**src/rtl/cpu_pkg.sv**
```systemverilog
// Shared definitions for the SCAMP control core: flag positions, default
// widths, the decoded control-bit layout and the jump-condition helper.
package cpu_pkg;

  // Bit positions inside the 3-bit flag vector {C,Z,LT}
  localparam int FLAG_C    = 2;
  localparam int FLAG_Z    = 1;
  localparam int FLAG_LT   = 0;
  localparam int NUM_FLAGS = 3;

  // Default datapath geometry of the core
  localparam int DEF_DATA_W   = 16;
  localparam int DEF_T_BITS   = 3;
  localparam int DEF_OPC_BITS = 8;
  localparam int DEF_IMM_BITS = 8;

  // Decoded control word as produced by the microcode decoder, MSB first
  typedef struct packed {
    logic po;
    logic ioh;
    logic iol;
    logic ii;
    logic pp;
    logic rt;
    logic fl;
    logic jc;
    logic jz;
    logic jgt;
    logic jlt;
  } ctrl_t;

  // A jump is taken when any enabled condition matches the registered flags;
  // "greater than" means neither zero nor less-than.
  function automatic logic jump_taken(input logic [NUM_FLAGS-1:0] f,
                                      input logic jc, input logic jz,
                                      input logic jgt, input logic jlt);
    jump_taken = (jc  & f[FLAG_C]) |
                 (jz  & f[FLAG_Z]) |
                 (jlt & f[FLAG_LT]) |
                 (jgt & ~f[FLAG_Z] & ~f[FLAG_LT]);
  endfunction

endpackage

```
**src/rtl/cpu_sequencer_tstate.sv**
```systemverilog
// T-state counter: steps once per unstalled cycle, restarts on rt and flags
// (stickily) any wrap that happened without an explicit restart.
module tstate_counter #(
  parameter int T_BITS = 3
) (
  input  logic              clk_i,
  input  logic              rst_bar_i,
  input  logic              stall_i,
  input  logic              rt_i,
  output logic [T_BITS-1:0] t_o,
  output logic              overflow_o
);

  localparam logic [T_BITS-1:0] T_MAX = '1;

  logic [T_BITS-1:0] t_q, t_d;
  logic              ovf_q, ovf_d;

  // Next T-state: restart, wrap-with-overflow, or plain increment
  always_comb begin
    t_d   = t_q;
    ovf_d = ovf_q;
    if (rt_i) begin
      t_d = '0;
    end else if (t_q == T_MAX) begin
      t_d   = '0;
      ovf_d = 1'b1;
    end else begin
      t_d = t_q + T_BITS'(1);
    end
  end

  // Register update; reset wins over stall, stall freezes everything else
  always_ff @(posedge clk_i) begin
    if (!rst_bar_i) begin
      t_q   <= '0;
      ovf_q <= 1'b0;
    end else if (!stall_i) begin
      t_q   <= t_d;
      ovf_q <= ovf_d;
    end
  end

  assign t_o        = t_q;
  assign overflow_o = ovf_q;

endmodule

```
**src/rtl/cpu_sequencer.sv**
```systemverilog
// SCAMP control core: PC, IR and flag registers, conditional jumps, bus
// driving of PC/immediates and the microcode address {opcode, T}.
module cpu_sequencer
  import cpu_pkg::*;
#(
  parameter int          DATA_W    = DEF_DATA_W,
  parameter int          T_BITS    = DEF_T_BITS,
  parameter int          OPC_BITS  = DEF_OPC_BITS,
  parameter int          IMM_BITS  = DEF_IMM_BITS,
  parameter logic [DATA_W-1:0] RESET_VEC = '0
) (
  input  logic                       clk,
  input  logic                       RST_bar,
  input  logic [DATA_W-1:0]          bus_in,
  output logic [DATA_W-1:0]          bus_out,
  output logic                       bus_oe,
  output logic [OPC_BITS+T_BITS-1:0] uaddr,
  input  logic                       po,
  input  logic                       ioh,
  input  logic                       iol,
  input  logic                       ii,
  input  logic                       pp,
  input  logic                       rt,
  input  logic                       fl,
  input  logic                       jc,
  input  logic                       jz,
  input  logic                       jgt,
  input  logic                       jlt,
  input  logic [NUM_FLAGS-1:0]       alu_flags,
  input  logic                       stall,
  output logic [DATA_W-1:0]          pc,
  output logic [DATA_W-1:0]          ir,
  output logic [T_BITS-1:0]          t,
  output logic [NUM_FLAGS-1:0]       flags,
  output logic                       t_overflow,
  output logic                       bus_conflict
);

  ctrl_t                 ctl;
  logic                  jmp;
  logic [DATA_W-1:0]     pc_q, pc_d;
  logic [DATA_W-1:0]     ir_q, ir_d;
  logic [NUM_FLAGS-1:0]  flags_q, flags_d;

  assign ctl = {po, ioh, iol, ii, pp, rt, fl, jc, jz, jgt, jlt};

  // Jumps look at the registered flags, so an fl in the same cycle has no effect
  assign jmp = jump_taken(flags_q, ctl.jc, ctl.jz, ctl.jgt, ctl.jlt);

  // Next-state for PC, IR and flags; a taken jump overrides the PC increment
  always_comb begin
    pc_d    = pc_q;
    ir_d    = ir_q;
    flags_d = flags_q;
    if (jmp) begin
      pc_d = bus_in;
    end else if (ctl.pp) begin
      pc_d = pc_q + DATA_W'(1);
    end
    if (ctl.ii) begin
      ir_d = bus_in;
    end
    if (ctl.fl) begin
      flags_d = alu_flags;
    end
  end

  // Architectural registers; reset wins over stall, stall freezes the core
  always_ff @(posedge clk) begin
    if (!RST_bar) begin
      pc_q    <= RESET_VEC;
      ir_q    <= '0;
      flags_q <= '0;
    end else if (!stall) begin
      pc_q    <= pc_d;
      ir_q    <= ir_d;
      flags_q <= flags_d;
    end
  end

  // Bus source select with po > ioh > iol priority and conflict detection
  always_comb begin
    bus_out = '0;
    if (ctl.po) begin
      bus_out = pc_q;
    end else if (ctl.ioh) begin
      bus_out = {{OPC_BITS{1'b1}}, ir_q[IMM_BITS-1:0]};
    end else if (ctl.iol) begin
      bus_out = {{OPC_BITS{1'b0}}, ir_q[IMM_BITS-1:0]};
    end
    bus_oe       = ctl.po | ctl.ioh | ctl.iol;
    bus_conflict = (ctl.po & ctl.ioh) | (ctl.po & ctl.iol) | (ctl.ioh & ctl.iol);
  end

  tstate_counter #(
    .T_BITS (T_BITS)
  ) u_tstate (
    .clk_i      (clk),
    .rst_bar_i  (RST_bar),
    .stall_i    (stall),
    .rt_i       (ctl.rt),
    .t_o        (t),
    .overflow_o (t_overflow)
  );

  assign uaddr = {ir_q[DATA_W-1 -: OPC_BITS], t};
  assign pc    = pc_q;
  assign ir    = ir_q;
  assign flags = flags_q;

endmodule

```
**config.mk**
```make
export PLATFORM = asap7
export DESIGN_NAME = cpu_sequencer
export DESIGN_NICKNAME = d
export VERILOG_FILES = /design/src/rtl/cpu_pkg.sv /design/src/rtl/cpu_sequencer_tstate.sv /design/src/rtl/cpu_sequencer.sv
export SDC_FILE = /design/constraint.sdc
export NUM_CORES = 1
export LEC_CHECK = 0
export BUFFER_PORTS_ARGS = -buffer_cell BUFx4_ASAP7_75t_R
export CAP_MARGIN = 15
export CORE_MARGIN = 2
export CORE_UTILIZATION = 40
export CORNER = WC
export DETAILED_ROUTE_END_ITERATION = 10
export PLACE_DENSITY = 0.67
export SETUP_SLACK_MARGIN = 30.0
export SLEW_MARGIN = 10
export SYNTH_ARGS = -nofsm -noshare
export SYNTH_HDL_FRONTEND = slang
export SYNTH_SLANG_ARGS = --single-unit
```
**constraint.sdc**
```tcl
# times in ps, capacitances in fF
create_clock -name clk -period 500 [get_ports clk]
set_clock_uncertainty 20 [all_clocks]
set_input_delay 50 -clock clk [delete_from_list [all_inputs] [get_ports clk]]
set_output_delay 50 -clock clk [all_outputs]
set_load 0.5 [all_outputs]
```
Word level (Yosys, flattened, before mapping)
Cells that the tools add are included.
{ "op_classes": {"addsub": 2, "n_bitwise": 19, "reduce_logical": 5, "n_mux": 7, "eq_ne": 1} }
{ "ops": {"columns": ["operator", "n"], "rows": [
  ["2-to-1 mux 16 bit", 4],
  ["adder 16 x 1 -> 16 bit (second input constant)", 1],
  ["bitwise AND 1 bit", 8],
  ["2-to-1 mux 8 bit", 1],
  ["bitwise OR 1 bit", 7],
  ["2-to-1 mux 3 bit", 2],
  ["AND reduction 2 bit", 3],
  ["NOT 1 bit", 4],
  ["adder 3 x 1 -> 3 bit (second input constant)", 1],
  ["== test 3 bit (second input constant)", 1],
  ["AND reduction 3 bit", 1],
  ["nonzero test 2 bit", 1]
]} }
{ "totals": {"ff_bits": 39} }

Logic depth before layout (Yosys ltp)
Gate-level depths: netlist of run 1.
{ "depth": {"ltp_word": 6, "depth_mapped": 8} }

Cells and area by module
A second synthesis of run 1 with hierarchy kept.
{ "unflattened": {"cells_unflattened": 333, "hier_area_um2": 36.421} }
{ "modules_own_cells": {"columns": ["mod", "cells_per_inst", "instances", "area_each_um2"], "rows": [
  ["cpu_sequencer", 309, 1, 33.636],
  ["tstate_counter", 24, 1, 2.785]
]} }

Least setup slack after synthesis of run 1
No wires, ideal clock.
{ "synth_timing": {"path_kind": "flip-flop to flip-flop", "from": "register pc_q[3] (netlist: pc[3])", "to": "register pc_q[15] (netlist: pc[15])", "required_ps": 471.8, "path_stages_with_launch": 7, "t_arrival_ps": 432.6, "path_buffers": 1, "slack_ps": 39.2, "path_cell_list": "DFFHQNx1 > OR4x2 > OR3x1 > OR5x1 > AO21x1 > AO32x1 > BUFx3"} }
{ "synth_via": {"elab_chain_len": 3} }
{ "synth_lines": {"columns": ["item", "line", "source"], "rows": [
  ["from (decl)", "cpu_sequencer.sv:41", "logic [DATA_W-1:0] pc_q, pc_d;"],
  ["from (signal assigned)", "cpu_sequencer.sv:75", "pc_q <= pc_d;"],
  ["adder 16 x 1 -> 16 bit", "cpu_sequencer.sv:58", "pc_d = pc_q + DATA_W'(1);"],
  ["2-to-1 mux 16 bit", "cpu_sequencer.sv:57", "end else if (ctl.pp) begin"],
  ["2-to-1 mux 16 bit", "cpu_sequencer.sv:55", "if (jmp) begin"]
]} }
Every way passes these cells. The select of a mux whose other input is x is not followed.
A chain may end at the register's enable or synchronous reset.

Worst setup path after layout of run 1
{ "layout_timing": {"from": "register pc_q[5] (netlist: pc[5])", "to": "register pc_q[15] (netlist: pc[15])"} }
Same word-level chain as after synthesis.

==> impl_metrics.py, run 1 <==
metrics = {
    "outcome": {
        "status": "complete, no violations",
    },
    "synth": {
        "netlist_area_um2": 37.7,
        "yosysSeqAreaShare": 0.302,
        "async_flop_share": 0,
        "netlist.area_leader.share": 0.302,
        "synth_fp_nets": 374,
        "yosys_register_bits": 39,
        "synth_cell_types": 34,
        "synth_cells": 341,
        "synth-main-ff-cell": "DFFHQNx1",
        "synth_area_leader_cell": "DFFHQNx1",
        "synth_area_leaders": "DFFHQNx1 (30%), BUFx2 (13%), OA211x2 (9.9%)",
        "synth_warnings": 1,
        "synth_area_per_cell_um2": 0.111,
    },
    "floorplan": {
        "io_pins": 101,
        "fp.dieArea_um2": 188,
        "row_count": 35,
        "die_y_um": 13.7,
        "floorplan.initialDensity": 0.415,
        "chipWidth_um": 13.7,
        "core_area_um2": 90.8,
    },
    "layout": {
        "fin_area_um2": 47.3,
        "drive_gt1_frac": 0.496,
        "nets": 437,
        "n_fill_cell": 506,
        "antenna_cells": 0,
        "final_util": 0.521,
        "final_common_cell": "BUFx4",
        "fin_cells": 475,
        "syn_to_final_growth_pct": 25.5,
        "final_cell_mix": "BUFx4 (100), INVx1 (52), AO21x1 (41), DFFHQNx1 (39), BUFx2 (34)",
    },
    "timing": {
        "hold_viol": 0,
        "slew_headroom": 0.481,
        "setup_viol": 0,
        "finalMaxSlewViolations": 0,
        "grt_setup_unrepaired": "false",
        "fin_tns_setup_ps": 0,
        "tightestPinTransition_ps": 166,
        "period_minus_slack_ps": 457,
        "max_freq_mhz": 2190,
        "post-route-period-util": 0.915,
    },
    "global_routing": {
        "grt_usage": 0.0632,
        "grt_pass1_vias": 2844,
        "grt_pass1_wl_um": 1540,
        "grt_max_degree": 39,
        "overflow": 0,
    },
    "worst_setup_path": {
        "critPathCaptureType": "flip-flop",
        "cp.arrival_ps": 497,
        "required_ps": 539,
        "start_kind": "flip-flop",
        "cp_slowest_stage_delay_ps": 111,
        "crit_type": "reg -> reg",
        "rr_startpoint": "pc[5]",
        "critPathLaunch": "pc[5]",
        "cp_num_buf_inv": 0,
        "slowest_stage": "DFFHQNx1",
        "rr_endpoint": "pc[15]",
        "worstPathMaxFanout": 5,
        "crit_chain": "OR4x2, OR3x1, OR5x1, OAI22x1, AO32x1",
        "rr_worst_depth": 5,
        "cp_top_family": "simple AND/OR/NAND/NOR gates",
        "r2r_slack_ps": 43,
    },
    "clock_network": {
        "cts.sinks": 39,
        "cts.clk_slew.worst_paths_ps": 58,
        "h-tree-depth": 2,
        "cts.path.max_buffers": 2,
        "cts_made_buffers": 5,
        "cts.repair.resized": 0,
        "cts_tree": "done",
        "insertion_delay_ps": 82,
        "cts-root-buf": "BUFx2",
    },
    "worst_hold_path": {
        "hold_path_class": "in -> reg",
        "min_from": "stall",
        "worstHoldPathCells": 3,
        "whs_endpoint": "u_tstate.t_o[2]",
    },
    "run": {
        "maxCapViolCount": 0,
    },
    "routing": {
        "routed-wl-m3_um": 482,
        "totalWireLength_um": 1040,
        "drt_iter0_markers": 121,
        "wl_m4_um": 128,
        "wire_per_inst_um": 2.19,
        "ant_nets": 0,
        "wl_m2_um": 369,
        "viasPerCell": 6.81,
        "firstDrtPassIters": 3,
        "drc": 0,
        "num_vias": 3236,
    },
    "power_and_ir_drop": {
        "peakVddDrop_mv": 1.28,
        "clockPowerShare": 0.228,
        "p_sw_mw": 0.0538,
        "leakagePower_nw": 652,
        "netSwitchingFraction": 0.286,
        "comb_power_share": 0.338,
        "power_mw": 0.188,
        "p_seq_frac": 0.434,
        "powerDensity_nw_per_um2": 3970,
        "internal_power_mw": 0.133,
    },
    "placement": {
        "io_buffers": 100,
        "place_inst": 447,
        "placed_cell_area_um2": 45.1,
        "hpwl_um": 823,
        "place.gp.congestion": 0.591,
    },
}
## flip-flops by register name (all words and copies together) (netlist names)
register	cells
flags	3
u_tstate.t_o	3
ir	16
u_tstate.overflow_o	1
pc	16
## metrics by stage
stage | worst slack, ps | hold slack [ps]
after floorplan | 39.2 | 47.1
after global placement | 60.5 | 59.9
after detailed placement | 51.5 | 59.5
after CTS | 45.1 | 0.202
after global routing | 34.5 | 0.298
final | 42.7 | 4.77
## cell type report
cell class | count | area (um2) | area share
Timing Repair Buffer | 130 | 12.4 | 0.262
Multi-Input combinational cell | 176 | 18.4 | 0.390
Clock buffer | 7 | 0.685 | 0.0145
Tap cell | 70 | 2.04 | 0.0432
Inverter | 52 | 2.27 | 0.0481
Clock inverter | 1 | 0.0729 | 0.00154
Sequential cell | 39 | 11.4 | 0.241
## synthesized netlist by cell type (3+ instances only)
master and count:
AO32x1 12, OA211x2 32, OR4x2 7, BUFx2 69
NOR2x1 5, OR3x1 10, INVx1 52, AND2x2 6
OA21x2 8, DFFHQNx1 39, OR4x1 5, NAND2x1 15
AND3x1 5, AND4x1 3, OAI21x1 5, AO21x1 41
## kinds of logic after synthesis
group,Yosys count,synth area share
buf+inv,126,0.209
compound gates,108,0.311
simple gates,66,0.170
flops,39,0.302
xor+xnor,1,0.00426
fa+ha+maj,1,0.00348
## tightest hold or removal path, stage by stage
cell     delay [ps]
BUFx4            46
NAND2x1          25
AOI21x1          14
## power groups by stage
stage | sequential [mW] | clock (mW) | combinational, mW
4_1_cts | 0.0816 | 0.0428 | 0.0623
6_report | 0.0816 | 0.0429 | 0.0634
5_1_grt | 0.0819 | 0.0456 | 0.0667
3_5_place_dp | 0.0846 | 0 | 0.0616
3_3_place_gp | 0.0846 | 0 | 0.0615
2_1_floorplan | 0.0851 | 0 | 0.0425
## what timing repair did
item | in CTS | in global routing
hold buffers | 5 | 15
endpoints found under the hold margin | 6 | 15
setup buffers | 0 | 0
## layer usage
layer | GRT usage | share of wire | vias up
M2 | 0.123 | 0.36 | 1717
M4 | 0.0428 | 0.12 | 52
M3 | 0.117 | 0.46 | 209
M7 | 0 | 0 | -
M1 | - | - | 1258
M5 | 0.0280 | 0.055 | 0
M6 | 0 | 0 | 0
## how the worst max path moves through the flow
stage | depth (start not counted) | endpoint | slack [ps]
finish | 5 | pc[15] | 43
global route | 5 | pc[15] | 35
CTS | 5 | pc[15] | 45
detailed placement | 5 | pc[15] | 52
global placement | 5 | pc[15] | 61
floorplan | 6 | pc[15] | 39
Power figures use the tool's default switching activity.
==> inputs of run 2 (changes only) <==
--- a/config.mk
+++ b/config.mk
@@ -11,9 +11,10 @@
 export CORE_UTILIZATION = 40
 export CORNER = WC
 export DETAILED_ROUTE_END_ITERATION = 10
-export PLACE_DENSITY = 0.67
+export PLACE_DENSITY = 0.64
 export SETUP_SLACK_MARGIN = 30.0
 export SLEW_MARGIN = 10
 export SYNTH_ARGS = -nofsm -noshare
 export SYNTH_HDL_FRONTEND = slang
 export SYNTH_SLANG_ARGS = --single-unit
+export TNS_END_PERCENT = 5
==> impl_metrics.py, run 2 (synthesis gave the netlist of run 1 again) <==
metrics = {
    "outcome": {
        "status": "complete, no violations",
    },
    "layout": {
        "syn_to_final_growth_pct": 26.5,
        "drive_gt1_frac": 0.498,
        "final_cell_mix": "BUFx4 (100), INVx1 (52), AO21x1 (41), DFFHQNx1 (39), BUFx2 (35)",
        "nets": 438,
        "final_common_cell": "BUFx4",
        "final_util": 0.525,
        "antenna_cells": 0,
        "fin_cells": 476,
    },
    "power_and_ir_drop": {
        "powerDensity_nw_per_um2": 4190,
        "leakagePower_nw": 660,
        "peakVddDrop_mv": 1.49,
    },
    "timing": {
        "tightestPinTransition_ps": 175,
        "finalMaxSlewViolations": 0,
        "worst_slack_ps": 45.0,
        "hold_viol": 0,
        "grt_setup_unrepaired": "false",
        "slew_headroom": 0.454,
        "setup_viol": 0,
        "fin_tns_setup_ps": 0,
        "period_minus_slack_ps": 455,
        "post-route-period-util": 0.910,
        "max_freq_mhz": 2200,
    },
    "clock_network": {
        "cts_tree": "done",
        "h-tree-depth": 2,
        "cts_made_buffers": 5,
        "cts-root-buf": "BUFx2",
        "cts.clk_slew.worst_paths_ps": 60,
        "cts.path.max_buffers": 2,
        "insertion_delay_ps": 82,
        "cts.sinks": 39,
    },
    "routing": {
        "viasPerCell": 6.70,
        "firstDrtPassIters": 4,
        "wl_m4_um": 119,
        "num_vias": 3188,
        "routed-wl-m3_um": 496,
        "ant_nets": 0,
        "wl_m2_um": 386,
        "drc": 0,
        "highest_layer": "M5",
        "totalWireLength_um": 1050,
        "wire_per_inst_um": 2.21,
        "drt_iter0_markers": 90,
    },
    "floorplan": {
        "row_count": 35,
        "core_area_um2": 90.8,
        "floorplan.initialDensity": 0.415,
        "chipWidth_um": 13.7,
        "die_y_um": 13.7,
        "fp.dieArea_um2": 188,
        "io_pins": 101,
    },
    "global_routing": {
        "grt_usage": 0.0660,
        "grt_pass1_wl_um": 1630,
        "grt_pass1_vias": 3019,
        "overflow": 0,
        "grt_max_degree": 39,
    },
    "worst_setup_path": {
        "crit_type": "reg -> reg",
        "required_ps": 541,
        "worstPathMaxFanout": 8,
        "critPathCaptureType": "flip-flop",
        "start_kind": "flip-flop",
        "cp.arrival_ps": 496,
    },
    "worst_hold_path": {
        "hold_path_class": "in -> reg",
    },
    "placement": {
        "io_buffers": 100,
        "pre_cts_slack_ps": 56.7,
        "hpwl_um": 830,
        "place_inst": 447,
        "place.gp.congestion": 0.592,
    },
    "run": {
        "maxCapViolCount": 0,
    },
}
[run 2: cell type report]
type                       instances  area [um2]
multi-input combinational        176        18.4
timing repair buffer             131        12.5
clock buffer                       8        1.04
fill                             537        43.1
inverter                          52        2.27
sequential                        39        11.4
tap                               70        2.04
[run 2: metal layers]
metal	GRT usage	vias up
M3	0.131	226
M7	0	-
M5	0.0223	0
M1	-	1260
M4	0.0377	54
M6	0	0
M2	0.130	1648
[run 2: worst paths after layout]
path,start,end,slack [ps],cells past startpoint
setup / recovery,pc[2],pc[15],45,5
hold / removal,fl,flags[1],11,3
setup reg to reg,pc[2],pc[15],45,5
hold reg to reg,u_tstate.overflow_o,u_tstate.overflow_o,58,1
[run 2: worst max-delay path: stages, from the launching register on]
cell	delay (ps)
DFFHQNx1	108
OR3x1	85
OR3x1	70
OR5x1	85
OAI22x1	23
AO32x1	42
[run 2: metrics by stage]
step / hold WS [ps] / power, mW / area [um2]
2_1_floorplan: 47.1 / 0.128 / 37.7
3_3_place_gp: 59.9 / 0.146 / 45.1
3_5_place_dp: 59.7 / 0.146 / 45.1
4_1_cts: 0.485 / 0.200 / 47.4
5_1_grt: 3.68 / 0.206 / 47.7
6_report: 10.8 / 0.200 / 47.7
[run 2: power by group]
part | switching, mW | internal [mW]
clock | 0.0253 | 0.0293
combinational | 0.0263 | 0.0369
sequential | 0.00285 | 0.0786
total | 0.0544 | 0.145
[run 2: timing repair]
action                    in CTS  in global routing
resized for setup              0                  0
setup buffers                  0                  0
hold endpoints to repair      18                  4
hold buffers                  17                  4
==> inputs of run 3 (changes only) <==
--- a/config.mk
+++ b/config.mk
@@ -12,6 +12,7 @@
 export CORNER = WC
 export DETAILED_ROUTE_END_ITERATION = 10
 export PLACE_DENSITY = 0.64
+export RECOVER_POWER = 100
 export SETUP_SLACK_MARGIN = 30.0
 export SLEW_MARGIN = 10
 export SYNTH_ARGS = -nofsm -noshare
==> impl_metrics.py, run 3 (synthesis gave the netlist of run 1 again) <==
metrics = {
    "outcome": {
        "status": "complete, no violations",
    },
    "worst_hold_path": {
        "hold_path_class": "in -> reg",
    },
    "timing": {
        "grt_setup_unrepaired": "false",
        "hold_slack_ps": 10.9,
        "max_freq_mhz": 2200,
        "setup_viol": 0,
        "fin_tns_setup_ps": 0,
        "hold_viol": 0,
        "period_minus_slack_ps": 455,
        "slew_headroom": 0.455,
        "tightestPinTransition_ps": 174,
        "finalMaxSlewViolations": 0,
        "post-route-period-util": 0.910,
    },
    "global_routing": {
        "overflow": 0,
        "top_usage_layer": "M3",
        "grt_pass1_wl_um": 1630,
        "grt_usage": 0.0660,
        "grt_max_degree": 39,
        "grt.m2_usage": 0.130,
        "grt_pass1_vias": 3019,
        "grt.m4_usage": 0.0377,
        "grtUsagem3": 0.131,
    },
    "layout": {
        "antenna_cells": 0,
        "syn_to_final_growth_pct": 26.2,
        "final_cell_mix": "BUFx4 (98), INVx1 (52), AO21x1 (41), DFFHQNx1 (39), BUFx2 (38)",
        "nets": 438,
        "fin_cells": 476,
        "final_common_cell": "BUFx4",
        "drive_gt1_frac": 0.498,
    },
    "clock_network": {
        "cts.repair.resized": 0,
        "cts_made_buffers": 5,
        "cts.clk_slew.worst_paths_ps": 60,
        "cts.path.max_buffers": 2,
        "cts_tree": "done",
        "cts-root-buf": "BUFx2",
        "insertion_delay_ps": 82,
        "cts.sinks": 39,
        "h-tree-depth": 2,
    },
    "placement": {
        "place_inst": 447,
        "place.gp.congestion": 0.592,
        "hpwl_um": 830,
        "io_buffers": 100,
    },
    "power_and_ir_drop": {
        "peakVddDrop_mv": 1.49,
        "powerDensity_nw_per_um2": 4200,
        "leakagePower_nw": 657,
    },
    "routing": {
        "drc": 0,
        "totalWireLength_um": 1050,
        "ant_nets": 0,
        "num_vias": 3192,
        "wire_per_inst_um": 2.21,
        "viasPerCell": 6.71,
        "firstDrtPassIters": 4,
        "drt_iter0_markers": 91,
    },
    "floorplan": {
        "row_count": 35,
        "fp.dieArea_um2": 188,
        "chipWidth_um": 13.7,
        "die_y_um": 13.7,
        "io_pins": 101,
        "floorplan.initialDensity": 0.415,
        "core_area_um2": 90.8,
    },
    "worst_setup_path": {
        "crit_type": "reg -> reg",
        "r2r_slack_ps": 45,
        "cp.arrival_ps": 496,
        "worstPathMaxFanout": 8,
        "start_kind": "flip-flop",
        "critPathCaptureType": "flip-flop",
        "required_ps": 541,
    },
    "run": {
        "maxCapViolCount": 0,
    },
}
==> run 3: changes by cell type in the layout (fill, tap and decap cells not counted) <==
cell,delta
BUFx4,-2
BUFx6f,-1
BUFx2,+3
==> run 3: layer usage <==
metal / routed length [um] / vias to the layer above
M5: 48 / 0
M7: 0 / -
M2: 386 / 1652
M3: 497 / 226
M4: 119 / 54
M6: 0 / 0
M1: - / 1260
==> run 3: area by class of cell <==
| type | instances | area, um2 |
|---|---|---|
| multi-input combinational | 176 | 18.4 |
| clock buffer | 8 | 1.04 |
| tap | 70 | 2.04 |
| inverter | 52 | 2.27 |
| timing repair buffer | 131 | 12.4 |
| fill | 539 | 43.3 |
| sequential | 39 | 11.4 |
==> run 3: power by group <==
group          internal (mW)  switching, mW
logic                 0.0367         0.0263
clock network         0.0293         0.0253
registers             0.0786        0.00285
==> run 3: worst paths after layout <==
check,from,endpoint,cells after the start
setup / recovery,pc[2],pc[15],5
hold / removal,fl,flags[1],3
setup reg to reg,pc[2],pc[15],5
hold reg to reg,u_tstate.overflow_o,u_tstate.overflow_o,1
==> run 3: timing repair <==
action                                  4_1_cts  5_1_grt
endpoints found under the hold margin        18        4
hold buffers                                 17        4
setup buffers                                 0        0
endpoints found under the setup margin        0        0
==> run 3: critical path: stages, from the launching register on <==
cell and delay, ps:
DFFHQNx1 108, OR3x1 85, OR3x1 70, OR5x1 85, OAI22x1 23, AO32x1 42
==> run 3: stage by stage <==
step / worst slack, ps / util / total power [mW] / cell area [um2]
floorplan: 39.2 / - / 0.128 / 37.7
global placement: 60.7 / 0.497 / 0.146 / 45.1
detailed placement: 56.7 / 0.497 / 0.146 / 45.1
CTS: 47.8 / 0.522 / 0.200 / 47.4
global route: 35.9 / 0.524 / 0.206 / 47.6
finish: 45.0 / 0.524 / 0.200 / 47.6
